<file path="src/rtl/branch_resolve_unit.sv">
// Branch resolve unit: holds one conditional branch until all in-flight
// flag writers have retired, evaluates it against {Z,V,N}, and on a taken
// branch issues a one-cycle PC redirect plus a multi-cycle IF/ID flush.
module branch_resolve_unit #(
  parameter int DATA_W    = 16,
  parameter int MAX_PEND  = 3,
  parameter int FLUSH_CYC = 2
) (
  input  logic              clk,
  input  logic              rst,
  input  logic [2:0]        flag_in,
  input  logic              fw_issue,
  input  logic              fw_retire,
  input  logic              br_valid,
  output logic              br_ready,
  input  logic [2:0]        br_cond,
  input  logic [DATA_W-1:0] br_target,
  output logic              stall,
  output logic              redirect_valid,
  output logic [DATA_W-1:0] redirect_pc,
  output logic              flush,
  output logic              resolved,
  output logic              taken,
  output logic              pend_err
);

  localparam int PEND_W = $clog2(MAX_PEND + 1);
  localparam int FC_W   = (FLUSH_CYC > 1) ? $clog2(FLUSH_CYC) : 1;

  typedef enum logic [1:0] {S_IDLE, S_WAIT, S_EVAL, S_FLUSH} state_t;

  state_t              state_reg, state_next;
  logic [PEND_W-1:0]   pend_reg, pend_next;
  logic                pend_err_reg, pend_err_next;
  logic [2:0]          cond_reg, cond_next;
  logic [DATA_W-1:0]   target_reg, target_next;
  logic [FC_W-1:0]     fcnt_reg, fcnt_next;
  logic                resolved_reg, resolved_next;
  logic                taken_reg, taken_next;
  logic                redirect_valid_reg, redirect_valid_next;
  logic [DATA_W-1:0]   redirect_pc_reg, redirect_pc_next;
  logic                flush_reg, flush_next;
  logic                stall_reg, br_ready_reg;
  logic                cond_true;

  // Pending flag-writer counter: saturates at both ends and flags the error.
  always_comb begin
    pend_next     = pend_reg;
    pend_err_next = pend_err_reg;
    if (fw_issue && !fw_retire) begin
      if (pend_reg == PEND_W'(MAX_PEND)) pend_err_next = 1'b1;
      else                               pend_next     = pend_reg + PEND_W'(1);
    end else if (fw_retire && !fw_issue) begin
      if (pend_reg == '0) pend_err_next = 1'b1;
      else                pend_next     = pend_reg - PEND_W'(1);
    end
  end

  // Condition evaluation against the live flag register output {Z,V,N}.
  always_comb begin
    cond_true = 1'b0;
    case (cond_reg)
      3'd0: cond_true = flag_in[2];
      3'd1: cond_true = ~flag_in[2];
      3'd2: cond_true = flag_in[0];
      3'd3: cond_true = ~flag_in[0];
      3'd4: cond_true = ~flag_in[0] & ~flag_in[2];
      3'd5: cond_true = flag_in[0] | flag_in[2];
      3'd6: cond_true = flag_in[1];
      3'd7: cond_true = 1'b1;
      default: cond_true = 1'b0;
    endcase
  end

  // Next-state and next-output logic; pulses default low every cycle.
  always_comb begin
    state_next          = state_reg;
    cond_next           = cond_reg;
    target_next         = target_reg;
    fcnt_next           = fcnt_reg;
    resolved_next       = 1'b0;
    taken_next          = 1'b0;
    redirect_valid_next = 1'b0;
    redirect_pc_next    = redirect_pc_reg;
    flush_next          = 1'b0;
    case (state_reg)
      S_IDLE: begin
        if (br_valid) begin
          cond_next   = br_cond;
          target_next = br_target;
          state_next  = (pend_next == '0) ? S_EVAL : S_WAIT;
        end
      end
      S_WAIT: begin
        // Uses the registered count, so a final retire still costs a cycle.
        if (pend_reg == '0) state_next = S_EVAL;
      end
      S_EVAL: begin
        resolved_next = 1'b1;
        taken_next    = cond_true;
        if (cond_true) begin
          redirect_valid_next = 1'b1;
          redirect_pc_next    = target_reg;
          flush_next          = 1'b1;
          fcnt_next           = '0;
          state_next          = S_FLUSH;
        end else begin
          state_next = S_IDLE;
        end
      end
      S_FLUSH: begin
        if (fcnt_reg == FC_W'(FLUSH_CYC - 1)) begin
          state_next = S_IDLE;
        end else begin
          fcnt_next  = fcnt_reg + FC_W'(1);
          flush_next = 1'b1;
        end
      end
      default: state_next = S_IDLE;
    endcase
  end

  // State and registered outputs; reset abandons any branch in flight.
  always_ff @(posedge clk or negedge rst) begin
    if (!rst) begin
      state_reg          <= S_IDLE;
      pend_reg           <= '0;
      pend_err_reg       <= 1'b0;
      cond_reg           <= '0;
      target_reg         <= '0;
      fcnt_reg           <= '0;
      resolved_reg       <= 1'b0;
      taken_reg          <= 1'b0;
      redirect_valid_reg <= 1'b0;
      redirect_pc_reg    <= '0;
      flush_reg          <= 1'b0;
      stall_reg          <= 1'b0;
      br_ready_reg       <= 1'b1;
    end else begin
      state_reg          <= state_next;
      pend_reg           <= pend_next;
      pend_err_reg       <= pend_err_next;
      cond_reg           <= cond_next;
      target_reg         <= target_next;
      fcnt_reg           <= fcnt_next;
      resolved_reg       <= resolved_next;
      taken_reg          <= taken_next;
      redirect_valid_reg <= redirect_valid_next;
      redirect_pc_reg    <= redirect_pc_next;
      flush_reg          <= flush_next;
      stall_reg          <= (state_next != S_IDLE);
      br_ready_reg       <= (state_next == S_IDLE);
    end
  end

  assign br_ready       = br_ready_reg;
  assign stall          = stall_reg;
  assign redirect_valid = redirect_valid_reg;
  assign redirect_pc    = redirect_pc_reg;
  assign flush          = flush_reg;
  assign resolved       = resolved_reg;
  assign taken          = taken_reg;
  assign pend_err       = pend_err_reg;

endmodule

</file>
<file path="config.mk">
export PLATFORM = asap7
export DESIGN_NAME = branch_resolve_unit
export DESIGN_NICKNAME = d
export VERILOG_FILES = /design/src/rtl/branch_resolve_unit.sv
export SDC_FILE = /design/constraint.sdc
export NUM_CORES = 1
export LEC_CHECK = 0
export ABC_AREA = 1
export ABC_CLOCK_PERIOD_IN_PS = 200
export BUFFER_PORTS_ARGS = -buffer_cell BUFx2_ASAP7_75t_R
export CAP_MARGIN = 20
export CELL_PAD_IN_SITES_DETAIL_PLACEMENT = 0
export CELL_PAD_IN_SITES_GLOBAL_PLACEMENT = 1
export CORE_UTILIZATION = 40
export CORNER = BC
export DETAILED_ROUTE_END_ITERATION = 7
export PLACE_DENSITY_LB_ADDON = 0.1
export SYNTH_ARGS = -nofsm -noshare
export SYNTH_HDL_FRONTEND = slang
export SYNTH_SLANG_ARGS = --single-unit
</file>
<file path="constraint.sdc">
# times in ps, capacitances in fF
create_clock -name clk -period 200 [get_ports clk]
set_input_delay 0 -clock clk [delete_from_list [all_inputs] [get_ports clk]]
set_output_delay 0 -clock clk [all_outputs]
set_load 1 [all_outputs]
</file>
==> impl_metrics.py, run 1 <==
metrics = {
    "detailed_routing": {
        "drc": 0,
        "first_iter_violations": 42,
        "m4_length_microns": 46,
        "wl_m2_microns": 216,
        "postRouteAntennaNets": 0,
        "totalWireLength_microns": 561,
        "dr.pass1.iters": 3,
        "viasPerCell": 5.004,
        "dr_total_vias": 2387,
        "routedWlPerCell_microns": 1.176,
        "dr_wl_m3_microns": 273,
    },
    "worst_hold_path": {
        "hold_class": "input port to flop",
        "min_from": "flag_in[0]",
        "whs_endpoint": "flush",
        "whs_path_depth": 6,
    },
    "job": {
        "drv_cap": 0,
    },
    "placement": {
        "gp_congestion": 0.4990,
        "dpl.hpwl_microns": 403.6,
        "portBuffers": 49,
        "post-place-ws_ps": 2.254,
    },
    "synth": {
        "yosysWarnings": 1,
        "syn_area_per_cell_sq_um": 0.1429,
        "synth_flop_cell": "DFFASRHQNx1",
        "synth_async_sr_flop_share": 1.000,
        "netlist_area_sq_um": 34.29,
        "synthCells": 240,
        "ys_types": 25,
        "ys_ff_latch": 46,
        "yosysSeqAreaShare": 0.5085,
    },
    "layout": {
        "num-fill-cells": 487,
        "insertedDiodeCount": 0,
        "drive_above_1_share": 0.4015,
        "final_core_util": 0.5802,
        "multi_input_area_sq_um": 13.44,
        "seq_area_sq_um": 17.44,
        "final_common_cell": "BUFx2",
        "final_cell_mix": "124 x BUFx2, 51 x INVx1, 46 x DFFASRHQNx1, 46 x TIEHIx1, 36 x NAND2x1",
        "layout.nets": 437,
        "syn_to_final_growth_pct": 38.39,
    },
    "pwr": {
        "leakage_nw": 22.76,
        "clkPwrFrac": 0.096,
        "cellInternalPower_uw": 999.4,
        "combinationalPowerShare": 0.531,
        "seq_power_share": 0.374,
        "power.density_mw_per_mm2": 34930,
        "p_sw_uw": 658.5,
        "total_power_mw": 1.658,
        "irDropWorstVdd_mv": 6.455,
        "p_sw_frac": 0.3972,
    },
    "setup_path": {
        "rr_endpoint": "redirect_pc[2]",
        "reg2reg_from": "cond_reg[2]",
        "regToRegSetupSlack_ps": 8,
        "worstPathCellList": "BUFx6f -> OAI21x1 -> AOI21x1 -> NOR2x1 -> AOI21x1 -> NAND2x2 -> BUFx6f -> NAND2x1 -> NAND2x2",
        "critPathMaxStageDelay_ps": 46,
        "cp_data_arrival_time_ps": 219,
        "required_ps": 227,
        "startpoint_type": "flop",
        "worstRegToRegCells": 9,
        "worstSetupEndpointType": "flop",
        "cp_slowest_cell": "DFFASRHQNx1",
        "startpoint": "cond_reg[2]",
        "crit_type": "flop to flop",
        "cp_max_fo": 16,
    },
    "clock_tree": {
        "cts_made_buffers": 5,
        "cts_htree_levels": 2,
        "cts_tree": "done",
        "clock_latency_ps": 40,
        "clock-sinks": 46,
        "clk_pin_slew_ps": 29,
        "clk_path_buf_depth": 2,
        "cts-root-buf": "BUFx2",
    },
    "timing": {
        "hold_viol_final": 0,
        "fin_crit_ps": 191.9,
        "worstMarginPinSlew_ps": 74.31,
        "max_freq_mhz": 5211,
        "finalClockSkew_ps": 3.471,
        "setup_ws_ps": 8.088,
        "setup_viol": 0,
        "tns_ps": 0,
        "slew_violations": 0,
        "maxSlewHeadroom": 0.7678,
        "period_share": 0.9596,
        "rsz0062_at_grt": "false",
    },
    "floorplan": {
        "ios": 50,
        "initial_utilization": 0.4192,
        "rows": 33,
        "dieHeight_microns": 11.26,
        "core_sq_um": 81.79,
        "dieWidth_microns": 11.26,
        "dieArea_sq_um": 126.8,
    },
    "global_routing": {
        "grt_pass1_vias": 2462,
        "grt_first_pass_wirelength_microns": 985,
        "overflow": 0,
        "track_usage": 0.05916,
        "grt_max_degree": 32,
    },
    "outcome": {
        "outcome": "finished, final reports clean",
    },
}
## cell usage after synthesis (2+ instances only)
cell type    number  area (sq um)
AO21x1           21         1.837
INVx2             2        0.1166
NAND2x2          20         2.916
AND3x1            3        0.2624
AO21x2            2        0.2041
OA211x2           2        0.2333
NOR2x1           25         2.187
OAI21x1           6        0.6998
BUFx2             5        0.3645
INVx1            51         2.231
DFFASRHQNx1      46         17.44
NAND2x1          36         3.149
AND2x2            2        0.1750
NAND3x1           3        0.4811
AOI21x1           6        0.6998
## cell families after synthesis
| kind of cell | share of synthesized area |
|---|---|
| buffers and inverters | 0.09821 |
| DFF | 0.5085 |
| other | 0.001276 |
| and+or+nand+nor | 0.2764 |
| AOI/OAI and AO/OA | 0.1156 |
## cell type report
type | count | share of cell area
clock inverter | 1 | 0.001536
multi-input combinational | 130 | 0.2833
timing repair buffer | 126 | 0.2012
clock buffer | 7 | 0.01075
tie | 46 | 0.04240
sequential | 46 | 0.3674
inverter | 55 | 0.05284
tap | 66 | 0.04055
## power groups by stage
stage	Clock (mW)	Combinational, mW	Sequential (mW)
2_1_floorplan	0	0.619	0.633
3_3_place_gp	0	0.749	0.638
3_5_place_dp	0	0.753	0.638
4_1_cts	0.163	0.886	0.621
5_1_grt	0.172	0.930	0.629
6_report	0.159	0.880	0.619
## repair_timing
action | 4_1_cts | 5_1_grt
setup endpoints to repair | 14 | 3
endpoints found under the hold margin | 39 | 0
setup buffers | 1 | 0
gates resized for setup | 0 | 1
hold buffers | 68 | 0
## worst max path at each step
| stage | end | depth (start not counted) |
|---|---|---|
| final | redirect_pc[2] | 9 |
| after global placement | redirect_pc[8] | 9 |
| after CTS | redirect_pc[8] | 10 |
| after floorplan | redirect_pc[0] | 8 |
| after global routing | redirect_pc[2] | 10 |
| after detailed placement | redirect_pc[2] | 8 |
## routing by layer
layer  share of wire  track usage  vias to the layer above
M7                 0            0                        -
M5             0.043      0.01877                        0
M6                 0            0                        0
M1                 -            -                     1000
M2              0.39       0.1259                     1268
M3              0.49       0.1201                       89
M4             0.082      0.02453                       30
## critical path: cells and delay by family (launching register included)
kind                   cells  cell delay (ps)
flip-flops                 1               46
buffers and inverters      2               39
AND/OR/NAND/NOR            4               45
AO/OA/AOI/OAI              3               43
## metrics by stage
step / instance area, sq um / hold WS (ps) / instances
global placement: 41.71 / 6.261 / 400
floorplan: 36.26 / -25.79 / 285
global route: 47.46 / 1.830 / 477
CTS: 47.40 / 1.290 / 477
finish: 47.46 / 2.174 / 477
detailed placement: 41.71 / 6.360 / 400
Power figures use the tool's default switching activity.
==> run 2, diff against run 1 <==
Settings changed: ABC_AREA 1 to unset.
==> run 2 against run 1 <==
Effect of this change:
- worst setup slack got worse by 2.7 ps
- clock power increased by 31%
- routed wire length increased by 7.3%
- register-to-register slack got worse by 3 ps
- hold slack improved by 1.4 ps
- sequential power increased by 11%
- critical endpoint is now redirect_pc[15]
==> impl_metrics.py, run 2 <==
metrics = {
    "detailed_routing": {
        "dr.pass1.iters": 4,
        "postRouteAntennaNets": 0,
        "first_iter_violations": 28,
        "viasPerCell": 5.312,
        "drc": 0,
        "dr_total_vias": 2433,
        "routedWlPerCell_microns": 1.314,
        "totalWireLength_microns": 602,
    },
    "pwr": {
        "irDropWorstVdd_mv": 7.337,
        "leakage_nw": 22.19,
        "power.density_mw_per_mm2": 38910,
        "total_power_mw": 1.784,
    },
    "floorplan": {
        "dieWidth_microns": 11.01,
        "initial_utilization": 0.4067,
        "ios": 50,
        "dieArea_sq_um": 121.2,
        "core_sq_um": 79.87,
        "dieHeight_microns": 11.01,
        "rows": 33,
    },
    "synth": {
        "yosysMostFrequentCell": "INVx1",
        "ys_types": 28,
        "synth_flop_cell": "DFFASRHQNx1",
        "synth_adder_area_share": 0,
        "yosysSeqAreaShare": 0.5368,
        "syn_area_per_cell_sq_um": 0.1457,
        "synth_comb_area_leader": "compound AO/OA/AOI/OAI gates",
        "yosysTopAreaCell": "DFFASRHQNx1",
        "netlist_area_sq_um": 32.48,
        "synthCells": 223,
        "synth_async_sr_flop_share": 1.000,
        "ys_top_cells_by_area": "DFFASRHQNx1 54%, OA21x2 6.6%, INVx1 6.3%, AO21x1 6.2%, NOR2x1 6.2%",
        "synthXorXnorAreaFrac": 0,
        "synth_top_cell_area_share": 0.5368,
        "synthTopCellsByCount": "47 x INVx1, 46 x DFFASRHQNx1, 23 x AO21x1, 23 x NOR2x1, 21 x OA21x2",
        "ys_ff_latch": 46,
        "synth_compound_area_frac": 0.1777,
        "yosys.area_share.simple": 0.1750,
        "yosysWarnings": 1,
    },
    "placement": {
        "gp_congestion": 0.5368,
        "portBuffers": 49,
        "dpl.hpwl_microns": 405.1,
        "place_area_sq_um": 39.45,
    },
    "setup_path": {
        "critPathMaxStageDelay_ps": 60,
        "worstPathCellList": "INVx1 -> AND4x1 -> OA31x2 -> BUFx6f -> OR4x1 -> OA21x2",
        "worstSetupEndpointType": "flop",
        "startpoint_type": "flop",
        "cp_slowest_cell": "DFFASRHQNx1",
        "cp_data_arrival_time_ps": 223,
        "cp_max_fo": 16,
        "crit_type": "flop to flop",
        "required_ps": 228,
    },
    "global_routing": {
        "track_usage": 0.06382,
        "grt_pass1_vias": 2364,
        "grt_max_degree": 39,
        "overflow": 0,
        "grt_first_pass_wirelength_microns": 1019,
    },
    "timing": {
        "maxSlewHeadroom": 0.6716,
        "hold_viol_final": 0,
        "worstMarginPinSlew_ps": 105.1,
        "holdWs_ps": 3.547,
        "rsz0062_at_grt": "false",
        "fin_crit_ps": 194.7,
        "finalClockSkew_ps": 3.821,
        "tns_ps": 0,
        "period_share": 0.9733,
        "max_freq_mhz": 5137,
        "setup_viol": 0,
        "slew_violations": 0,
    },
    "worst_hold_path": {
        "hold_class": "input port to flop",
    },
    "clock_tree": {
        "cts_tree": "done",
        "cts_resized": 0,
        "clock_latency_ps": 40,
        "clk_path_buf_depth": 2,
        "cts-root-buf": "BUFx2",
        "cts_made_buffers": 5,
        "cts_htree_levels": 2,
        "clk_pin_slew_ps": 31,
        "clock-sinks": 46,
    },
    "layout": {
        "stdcell_area_sq_um": 45.84,
        "drive_above_1_share": 0.4464,
        "layout.nets": 419,
        "final_common_cell": "BUFx2",
        "final_cell_mix": "125 x BUFx2, 47 x INVx1, 46 x DFFASRHQNx1, 46 x TIEHIx1",
        "syn_to_final_growth_pct": 41.11,
        "insertedDiodeCount": 0,
        "num-fill-cells": 483,
    },
    "outcome": {
        "outcome": "finished, final reports clean",
    },
    "job": {
        "drv_cap": 0,
    },
}
## run 2: cell count changes in the layout (fill, tap and decap cells not counted), sizes merged, moves of 2 or more
cell   change
INV        -7
NAND3      -3
NOR2       -2
OR4       +17
AND4       +3
AND2       +4
OA21      +21
OAI21      -5
NAND2     -53
AOI21      -6
BUF        +5
OA31       +2
## run 2: layout make-up
class / count / area (sq um) / area share
Multi-Input combinational cell: 113 / 11.46 / 0.2500
Timing Repair Buffer: 131 / 10.00 / 0.2182
Tap cell: 66 / 1.925 / 0.04198
Clock buffer: 7 / 0.8311 / 0.01813
Inverter: 49 / 2.172 / 0.04739
Tie cell: 46 / 2.012 / 0.04389
Sequential cell: 46 / 17.44 / 0.3804
## run 2: critical path, delay by kind of cell (launching register included)
family / cells / cell delay (ps)
simple gates: 2 / 42
flops: 1 / 60
buf+inv: 2 / 32
compound gates: 2 / 43
## run 2: path summary, 6_finish.rpt
check                               from              end  slack, ps  cells after the start
hold / removal             br_target[10]   target_reg[10]          4                      5
setup / recovery             cond_reg[1]  redirect_pc[15]          5                      6
max in group asynchronous            rst   redirect_pc[3]        140                      6
min in group asynchronous            rst         br_ready          8                      6
setup reg to reg             cond_reg[1]  redirect_pc[15]          5                      6
hold reg to reg                 fcnt_reg         fcnt_reg         40                      1
## run 2: timing repair
action | in CTS | in global routing
hold buffers | 71 | 0
gates cloned | 0 | 0
endpoints found under the setup margin | 18 | 17
pin swaps | 1 | 0
setup buffers | 1 | 2
endpoints found under the hold margin | 58 | 0
## run 2: metrics by stage
step                      cells  setup slack [ps]    util
after global placement      377             1.026  0.4940
after floorplan             268             10.21       -
after global routing        458             1.381  0.5739
after detailed placement    377            -1.789  0.4940
final                       458             5.344  0.5739
after CTS                   456             3.874  0.5710
## run 2: kinds of logic (layout without fill, tap and decap cells)
family / count (synthesis) / in the layout
AO/OA/AOI/OAI: 55 / 55
buffers and inverters: 63 / 187
AND/OR/NAND/NOR: 58 / 58
other: 1 / 46
flip-flops: 46 / 46
## run 2: per-layer routing
layer | wire length (microns) | track usage | part of all wire
M5 | 27 | 0.02404 | 0.045
M6 | 0 | 0 | 0
M3 | 279 | 0.1242 | 0.46
M4 | 54 | 0.02412 | 0.090
M7 | 0 | 0 | 0
M2 | 241 | 0.1412 | 0.40
## run 2: report_power, final
group          internal [mW]  switching [mW]
clock network          0.102           0.107
logic                  0.511           0.375
registers              0.587           0.102
total                   1.20           0.584
==> run 3, diff against run 2 <==
Settings changed: CORE_UTILIZATION 40 to 41, CTS_BUF_LIST set to BUFx8_ASAP7_75t_R.
==> run 3 against run 2 <==
Effect of this change:
- first-iteration DRC count rose to 2.5 times the previous value
- die area fell by 2.0%
- final cell count fell by 0.44%
- maximum frequency rose by 0.81%
- flip-flop and latch count did not move
- hold slack got worse by 3.0 ps
- sequential share of layout area fell by 0.13 points
- combinational power fell by 2%
- register-to-register slack improved by 2 ps
==> impl_metrics.py, run 3 (synthesis gave the netlist of run 2 again) <==
metrics = {
    "outcome": {
        "outcome": "finished, final reports clean",
    },
    "setup_path": {
        "worstSetupEndpointType": "flop",
        "crit_buf_inv": 1,
        "cp_max_fo": 9,
        "worstPathCellList": "AND3x1 -> OA21x2 -> OA31x2 -> BUFx3 -> OR4x1 -> OA21x2",
        "cp_slowest_cell": "DFFASRHQNx1",
        "cp_top_family": "compound AO/OA/AOI/OAI gates",
        "crit_top_cell": "OA21x2",
        "startpoint_type": "flop",
        "crit_type": "flop to flop",
        "required_ps": 223,
        "cp_data_arrival_time_ps": 216,
        "critPathMaxStageDelay_ps": 58,
    },
    "layout": {
        "final_common_cell": "BUFx2",
        "insertedDiodeCount": 0,
        "final_cell_mix": "113 x BUFx2, 49 x INVx1, 46 x DFFASRHQNx1, 46 x TIEHIx1",
        "layout.nets": 418,
        "drive_above_1_share": 0.4413,
        "syn_to_final_growth_pct": 41.61,
        "final_core_util": 0.6012,
        "num-fill-cells": 471,
    },
    "timing": {
        "hold_viol_final": 0,
        "rsz0062_at_grt": "false",
        "tns_ps": 0,
        "worstMarginPinSlew_ps": 83.43,
        "maxSlewHeadroom": 0.7393,
        "setup_ws_ps": 6.906,
        "slew_violations": 0,
        "finalClockSkew_ps": 1.737,
        "period_share": 0.9655,
        "fin_crit_ps": 193.1,
        "setup_viol": 0,
        "holdWs_ps": 0.5176,
        "max_freq_mhz": 5179,
    },
    "detailed_routing": {
        "drc": 0,
        "dr_total_vias": 2447,
        "first_iter_violations": 70,
        "postRouteAntennaNets": 0,
        "totalWireLength_microns": 599,
        "viasPerCell": 5.366,
        "routedWlPerCell_microns": 1.314,
        "dr.pass1.iters": 3,
    },
    "clock_tree": {
        "cts_resized": 0,
        "cts_made_buffers": 5,
        "cts_htree_levels": 2,
        "clock-sinks": 46,
        "clk_pin_slew_ps": 13,
        "clock_latency_ps": 37,
        "cts-root-buf": "BUFx8",
        "cts_tree": "done",
        "clk_path_buf_depth": 2,
    },
    "worst_hold_path": {
        "hold_class": "input port to flop",
    },
    "floorplan": {
        "dieArea_sq_um": 118.8,
        "core_sq_um": 76.52,
        "rows": 32,
        "ios": 50,
        "dieWidth_microns": 10.90,
        "dieHeight_microns": 10.90,
        "initial_utilization": 0.4245,
    },
    "global_routing": {
        "grt_pass1_vias": 2390,
        "track_usage": 0.06439,
        "grt_max_degree": 39,
        "overflow": 0,
        "grt_first_pass_wirelength_microns": 1022,
    },
    "placement": {
        "portBuffers": 49,
        "post-place-ws_ps": -5.057,
        "gp_congestion": 0.5028,
        "dpl.hpwl_microns": 423.3,
    },
    "pwr": {
        "total_power_mw": 1.801,
        "power.density_mw_per_mm2": 39140,
        "leakage_nw": 22.77,
        "irDropWorstVdd_mv": 8.683,
    },
    "job": {
        "drv_cap": 0,
    },
}
-- run 3: worst reg2reg max path: cells and delay by family (launching register included) --
| kind | cells | stage delay, ps |
|---|---|---|
| AO/OA/AOI/OAI | 3 | 61 |
| flip-flops | 1 | 58 |
| AND/OR/NAND/NOR | 2 | 40 |
| buffers and inverters | 1 | 21 |
-- run 3: timing repair --
action                     in CTS  in global routing
pin swaps                       1                  2
hold endpoints to repair       49                  0
setup buffers                   3                  4
hold buffers                   64                  0
setup endpoints to repair      18                 18
-- run 3: path summary, 6_finish.rpt --
check	startpoint	end	slack [ps]	depth (start not counted)
max reg2reg	cond_reg[2]	redirect_pc[2]	7	6
min	br_target[7]	target_reg[7]	0.5	4
min reg2reg	fcnt_reg	fcnt_reg	40	1
min in group asynchronous	rst	br_ready	7	5
max in group asynchronous	rst	stall	156	5
max	cond_reg[2]	redirect_pc[2]	7	6
-- run 3: layout make-up --
| cell class | instances | area [sq um] | area share |
|---|---|---|---|
| flip-flops and latches | 46 | 17.44 | 0.3791 |
| multi-input cells | 113 | 11.46 | 0.2491 |
| repair buffers | 130 | 10.02 | 0.2178 |
| inverters | 49 | 2.172 | 0.04723 |
| tie cells | 46 | 2.012 | 0.04374 |
| well taps | 64 | 1.866 | 0.04057 |
| clock buffers | 5 | 0.8748 | 0.01902 |
| clock inverters | 3 | 0.1604 | 0.003487 |
-- run 3: routing by layer --
layer / global-route usage / wire, microns / part of all wire
M2: 0.1371 / 244 / 0.41
M3: 0.1324 / 290 / 0.48
M4: 0.02441 / 42 / 0.070
M5: 0.02014 / 20 / 0.033
M6: 0 / 0 / 0
M7: 0 / 0 / 0
-- run 3: through the flow --
step / instances / cell area (sq um)
2_1_floorplan: 268 / 34.45
3_3_place_gp: 377 / 39.51
3_5_place_dp: 377 / 39.51
4_1_cts: 452 / 45.59
5_1_grt: 456 / 46.00
6_report: 456 / 46.00
-- run 3: report_power, final --
part	internal, mW	total, mW	switching (mW)
registers	0.590	0.699	0.108
clock network	0.118	0.232	0.113
logic	0.504	0.870	0.366
total	1.21	1.80	0.587
